[config.mk]
export PLATFORM = asap7
export DESIGN_NAME = fnd_scan_sequencer
export DESIGN_NICKNAME = d
export VERILOG_FILES = /design/src/rtl/fnd_scan_sequencer.sv
export SDC_FILE = /design/constraint.sdc
export NUM_CORES = 1
export LEC_CHECK = 0
export BUFFER_PORTS_ARGS = -buffer_cell BUFx2_ASAP7_75t_R
export CORE_MARGIN = 2
export CORE_UTILIZATION = 38
export CORNER = BC
export CTS_CLUSTER_SIZE = 14
export DETAILED_ROUTE_END_ITERATION = 8
export PLACE_DENSITY = 0.68
export SLEW_MARGIN = 20
export SYNTH_ARGS = -nofsm -noshare
export SYNTH_HDL_FRONTEND = slang
export SYNTH_SLANG_ARGS = --single-unit
[constraint.sdc]
# times in ps, capacitances in fF
create_clock -name i_clk -period 310 [get_ports i_clk]
set_input_delay 15.5 -clock i_clk [delete_from_list [all_inputs] [get_ports i_clk]]
set_output_delay 15.5 -clock i_clk [all_outputs]
set_load 1 [all_outputs]
[src/rtl/fnd_scan_sequencer.sv]
// fnd_scan_sequencer
// Time-multiplexes one 4-bit add/subtract datapath and one FND decoder across
// four display digits. Each digit is lit for ON_CYCLES cycles, followed by
// BLANK_CYCLES cycles of blanking. The per-digit carry/borrow returned by the
// adder is captured on the last lit cycle of that digit.
//
// Ports:
//   i_clk, i_reset      clock, synchronous active-high reset
//   i_en                scan enable (low forces IDLE, digit 0)
//   i_load              one-cycle request to capture i_a/i_b/i_mode
//   i_a, i_b            operands, nibble k belongs to digit k
//   i_mode              0 = add, 1 = subtract
//   i_carry             carry/borrow from the external adder
//   o_a, o_b, o_mode    operands and mode presented to the adder
//   o_digitSelect       digit index to the decoder
//   o_en                decoder enable (digit lit)
//   o_carry             captured carry/borrow per digit
//   o_loadPending       load accepted, waiting for a frame boundary
//   o_frameDone         one-cycle pulse when digit 3's blank ends
module fnd_scan_sequencer #(
  parameter int ON_CYCLES    = 1000,
  parameter int BLANK_CYCLES = 8
) (
  input  logic        i_clk,
  input  logic        i_reset,
  input  logic        i_en,
  input  logic        i_load,
  input  logic [15:0] i_a,
  input  logic [15:0] i_b,
  input  logic        i_mode,
  input  logic        i_carry,
  output logic [3:0]  o_a,
  output logic [3:0]  o_b,
  output logic        o_mode,
  output logic [1:0]  o_digitSelect,
  output logic        o_en,
  output logic [3:0]  o_carry,
  output logic        o_loadPending,
  output logic        o_frameDone
);

  localparam int MAX_CYCLES = (ON_CYCLES > BLANK_CYCLES) ? ON_CYCLES : BLANK_CYCLES;
  localparam int CNT_W      = $clog2(MAX_CYCLES);
  localparam logic [CNT_W-1:0] ON_LAST    = CNT_W'(ON_CYCLES - 1);
  localparam logic [CNT_W-1:0] BLANK_LAST = CNT_W'(BLANK_CYCLES - 1);

  typedef enum logic [1:0] {
    IDLE   = 2'd0,
    ACTIVE = 2'd1,
    BLANK  = 2'd2
  } state_t;

  state_t           state_q, state_d;
  logic [1:0]       digit_q, digit_d;
  logic [CNT_W-1:0] cnt_q, cnt_d;
  logic             en_q, en_d;
  logic [3:0]       carry_q, carry_d;
  logic             frame_done_q, frame_done_d;
  logic [15:0]      app_a_q, app_a_d;
  logic [15:0]      app_b_q, app_b_d;
  logic             app_mode_q, app_mode_d;
  logic [15:0]      pend_a_q, pend_a_d;
  logic [15:0]      pend_b_q, pend_b_d;
  logic             pend_mode_q, pend_mode_d;
  logic             pend_q, pend_d;
  logic             wrap;
  logic             apply_ok;

  always_comb begin
    state_d      = state_q;
    digit_d      = digit_q;
    cnt_d        = cnt_q;
    carry_d      = carry_q;
    frame_done_d = 1'b0;
    app_a_d      = app_a_q;
    app_b_d      = app_b_q;
    app_mode_d   = app_mode_q;
    pend_a_d     = pend_a_q;
    pend_b_d     = pend_b_q;
    pend_mode_d  = pend_mode_q;
    pend_d       = pend_q;
    wrap         = 1'b0;

    if (!i_en) begin
      state_d = IDLE;
      digit_d = 2'd0;
      cnt_d   = '0;
    end else begin
      case (state_q)
        IDLE: begin
          state_d = ACTIVE;
          digit_d = 2'd0;
          cnt_d   = '0;
        end
        ACTIVE: begin
          if (cnt_q == ON_LAST) begin
            // Last lit cycle: the adder output reflects this digit's operands.
            carry_d[digit_q] = i_carry;
            state_d          = BLANK;
            cnt_d            = '0;
          end else begin
            cnt_d = cnt_q + CNT_W'(1);
          end
        end
        BLANK: begin
          if (cnt_q == BLANK_LAST) begin
            state_d = ACTIVE;
            cnt_d   = '0;
            digit_d = digit_q + 2'd1;
            if (digit_q == 2'd3) begin
              frame_done_d = 1'b1;
              wrap         = 1'b1;
            end
          end else begin
            cnt_d = cnt_q + CNT_W'(1);
          end
        end
        default: begin
          state_d = IDLE;
          digit_d = 2'd0;
          cnt_d   = '0;
        end
      endcase
    end

    // Operands only change between frames (or while idle) so all four digits
    // of one frame come from the same operand set.
    apply_ok = wrap || (state_q == IDLE);

    if (i_load) begin
      pend_a_d    = i_a;
      pend_b_d    = i_b;
      pend_mode_d = i_mode;
    end

    if (apply_ok) begin
      // A load arriving exactly on the boundary bypasses the pending stage.
      if (i_load) begin
        app_a_d    = i_a;
        app_b_d    = i_b;
        app_mode_d = i_mode;
      end else if (pend_q) begin
        app_a_d    = pend_a_q;
        app_b_d    = pend_b_q;
        app_mode_d = pend_mode_q;
      end
      pend_d = 1'b0;
    end else if (i_load) begin
      pend_d = 1'b1;
    end

    en_d = (state_d == ACTIVE);
  end

  always_ff @(posedge i_clk) begin
    if (i_reset) begin
      state_q      <= IDLE;
      digit_q      <= 2'd0;
      cnt_q        <= '0;
      en_q         <= 1'b0;
      carry_q      <= 4'd0;
      frame_done_q <= 1'b0;
      app_a_q      <= 16'd0;
      app_b_q      <= 16'd0;
      app_mode_q   <= 1'b0;
      pend_a_q     <= 16'd0;
      pend_b_q     <= 16'd0;
      pend_mode_q  <= 1'b0;
      pend_q       <= 1'b0;
    end else begin
      state_q      <= state_d;
      digit_q      <= digit_d;
      cnt_q        <= cnt_d;
      en_q         <= en_d;
      carry_q      <= carry_d;
      frame_done_q <= frame_done_d;
      app_a_q      <= app_a_d;
      app_b_q      <= app_b_d;
      app_mode_q   <= app_mode_d;
      pend_a_q     <= pend_a_d;
      pend_b_q     <= pend_b_d;
      pend_mode_q  <= pend_mode_d;
      pend_q       <= pend_d;
    end
  end

  assign o_a           = app_a_q[4*digit_q +: 4];
  assign o_b           = app_b_q[4*digit_q +: 4];
  assign o_mode        = app_mode_q;
  assign o_digitSelect = digit_q;
  assign o_en          = en_q;
  assign o_carry       = carry_q;
  assign o_loadPending = pend_q;
  assign o_frameDone   = frame_done_q;

endmodule

==> impl_results.md <==
- Worst-Skew Late Latency: 48 ps
- Clock slew at reported path FFs: 20 ps
- Share of final-layout standard cells stronger than drive strength 1: 0.4522
- WS Path Type: register to output port
- Run status: completed
- Flip-flop cell with the highest count after synthesis: DFFHQNx1
- Crit-path max cell delay: between 50 and 60 ps
- Total Power: ~960 µW
- Clock period minus worst slack: 258.3 ps
- Post-route clock skew: around 2.8 ps
- Final hold violation count: 0
- Layout Cell Area excl Fill: 67.80 µm²
- Leakage power figure: 40.03 nW
- Int Pwr: roughly 740 µW
- I/O Pins: 56
- Slew headroom: 0.5113
- Sum of negative setup slack: 0 ps
- Layout-stage area growth over the synthesis result: 16.98%
- Count of antenna diodes in the layout: 0
- Pin count of the biggest net entering global routing: 39
- Relative contribution of combinational cells to total power: 0.119
- Floorplan core area: 148.9 µm²
- Final core utilization: 0.4552
- Syn Nets: 460
- Buffers from clock root to sink, at most: 2
- Maxcap violations: 0
- DR WL M3: 496 µm
- Via Count: around 3,800
- Number of buffers created by CTS: 9
- Placed Instances: 508
- Syn Area/Cell: 0.1373 µm²
- Cell area after technology mapping: 57.96 µm²
- GRT Total Usage: 0.04808
- Die Span Y: ~16 µm
- GPL Wtd Cong: between 0.5 and 0.6
- Worst slack at placement: 89.76 ps
- Top post-synthesis cells by area: DFFHQNx1 43%, NOR3x1 9.7%, OA211x2 8.7%, NAND2x1 7.7%, BUFx2 7.7%
- Power density over the cells: 14,140 mW/mm²
- Unrepaired setup endpoints after global routing: false
- Site Rows: 45
- Fraction of the yosys area taken by sequential cells: 0.4327
- Number of global-route vias before repair: 3,572
- Arrival @ worst endpoint: 243 ps
- Total of cells resized after clock tree synthesis: 0
- Horizontal extent of the die: 16.35 µm
- H-tree depth: 3
- Worst vdd ir: 0.003594 V
- Fin crit share: 0.8331
- Startpoint Class: register
- Post-synth ARST share: 0
- Setup Viol. Count Final: 0
- Post-Route Hold Slack: roughly 4.3 ps
- Number of pins exceeding their max-slew limit in the final report: 0
- DRC violations left: 0
- Maximum clock rate: 3.872 GHz
- Count of input and output buffers: 55
- TritonCTS clock tree: done
- Clock power frac: 0.400
- Flop pwr share: 0.481
- Routed M4 length: 52 µm
- Register bit count reported by yosys: 86
- Starting Density: 0.3891
- Nets@finish: between 500 and 600
- List of cells traversed by the critical path: BUFx3 > INVx1 > OAI21x1 > AO21x1 > BUFx2
- First-pass detailed-route iteration total: 4
- Average wire per standard cell: roughly 1.7 µm
- Detailed Route WL: around 1.0 mm
- Area of the die: 267.3 µm²
- Number of distinct library cell variants in the gate-level netlist after synthesis: 29
- Switch Pwr: 217.1 µW
- Transition time at the pin with the least slew margin: 156.4 ps
- Yosys synthesis warning count: 1
- Leftover overflow at the end of global routing: 0
- Dpl cell area: between 60 and 70 µm²
- Number of fillers in the final layout: about 700
- Switching portion of total power: 0.2265
- Peak fanout along the critical path: 30
- Crit path max-delay cell type: INVx1
- Number of DRC markers after the initial detailed-route iteration: 66
- Via-to-Cell Ratio: ~6.3
- Top cell type's share of synthesized area: 0.4327
- Non-filler instance count after layout: roughly 590
- Remaining antenna violation count after routing: 0
- Worst Path Required: 295 ps
- Worst Setup Slack, final: between 50 and 60 ps
- Leading area contributor after synthesis: DFFHQNx1
- Mapped Cells: 422
- Sinks on Clock Net: 86
- Global-route wire length before repair: 1.680 mm
- Setup crit end kind: output port
- Type of the worst min-delay path: input pin to register
- Cell chosen for the clock root: BUFx4
- Half-perimeter wire length after placement: 732.3 µm
- M2 Wirelength: 424 µm
flip-flops by register name (all words and copies together) (netlist names):
| name | count |
|---|---|
| pend_mode_q | 1 |
| app_a_q | 16 |
| pend_b_q | 16 |
| app_b_q | 16 |
| o_mode | 1 |
| cnt_q | 10 |
| pend_a_q | 16 |
| state_q | 2 |
| o_loadPending | 1 |
| o_digitSelect | 2 |
| o_frameDone | 1 |
| o_carry | 4 |
critical path, delay by kind of cell, from the launching register on:
family,cells,cell delay [ps]
buffers and inverters,3,103
AO/OA/AOI/OAI,2,39
flip-flops,1,43
metal layers:
| metal | share of wire | GRT usage |
|---|---|---|
| M3 | 0.48 | 0.09750 |
| M4 | 0.051 | 0.01356 |
| M2 | 0.41 | 0.1021 |
| M7 | 0 | 0 |
| M6 | 0 | 0 |
| M5 | 0.054 | 0.02039 |
cell type report:
type,instances,area (µm²),area share
Sequential cell,86,25.08,0.3699
Tap cell,90,2.624,0.03871
Multi-Input combinational cell,246,26.51,0.3910
Clock buffer,15,2.697,0.03978
Clock inverter,1,0.07290,0.001075
Inverter,24,1.064,0.01570
Timing Repair Buffer,130,9.754,0.1439
cells by family (layout without fill, tap and decap cells):
logic type                after synthesis  after routing  share of synthesized area
DFF                                    86             86                     0.4327
and+or+nand+nor                       136            136                     0.2526
AOI/OAI and AO/OA                     109            109                     0.2020
xor gates and xnor gates                1              1                   0.002767
buffers and inverters                  90            170                     0.1099
placed cells by master, fill, tap and decap left out, drive strengths merged:
cell type    n
AO33         1
AO32         1
OR4          3
NOR2         2
NAND2       51
NOR3        35
BUF        145
OA211       43
OR3          6
AND2         7
AND4         5
OA21         5
INV         25
OAI21       10
DFFHQN      86
AOI211       3
OR2         12
AO21        44
AOI21        2
OR5          1
AND5         1
AND3        13
XOR2         1
cells in the mapped netlist, types with 2 or more instances:
cell type   n
AND4x1      4
AO21x2     10
AND3x1     13
OR2x2      12
OR4x1       3
BUFx12f     2
DFFHQNx1   86
OA211x2    43
AOI21x1     2
OA21x2      5
INVx1      24
OR3x1       6
AOI211x1    3
AO21x1     34
OAI21x1    10
NOR2x1      2
BUFx2      61
NOR3x1     35
NAND2x1    51
AND2x2      7
worst paths after layout:
kind	start	end	slack, ps	depth (start not counted)
worst max-delay path	o_digitSelect[1]	o_b[1]	52	5
worst min-delay path	i_reset	o_digitSelect[0]	4	4
worst max register to register	cnt_q[5]	app_b_q[9]	87	6
worst min register to register	o_carry[0]	o_carry[0]	41	1
timing repair:
item / in CTS / in global routing
hold buffers: 68 / 0
setup buffers: 0 / 0
endpoints found under the setup margin: 0 / 0
endpoints found under the hold margin: 46 / 0
power groups by stage:
stage / Clock [mW] / Combinational (mW) / Sequential [mW]
after floorplan: 0 / 0.0929 / 0.475
after global routing: 0.398 / 0.120 / 0.462
final: 0.383 / 0.114 / 0.461
after global placement: 0 / 0.0949 / 0.476
after detailed placement: 0 / 0.0957 / 0.477
after CTS: 0.387 / 0.115 / 0.461
Power figures use the tool's default switching activity.
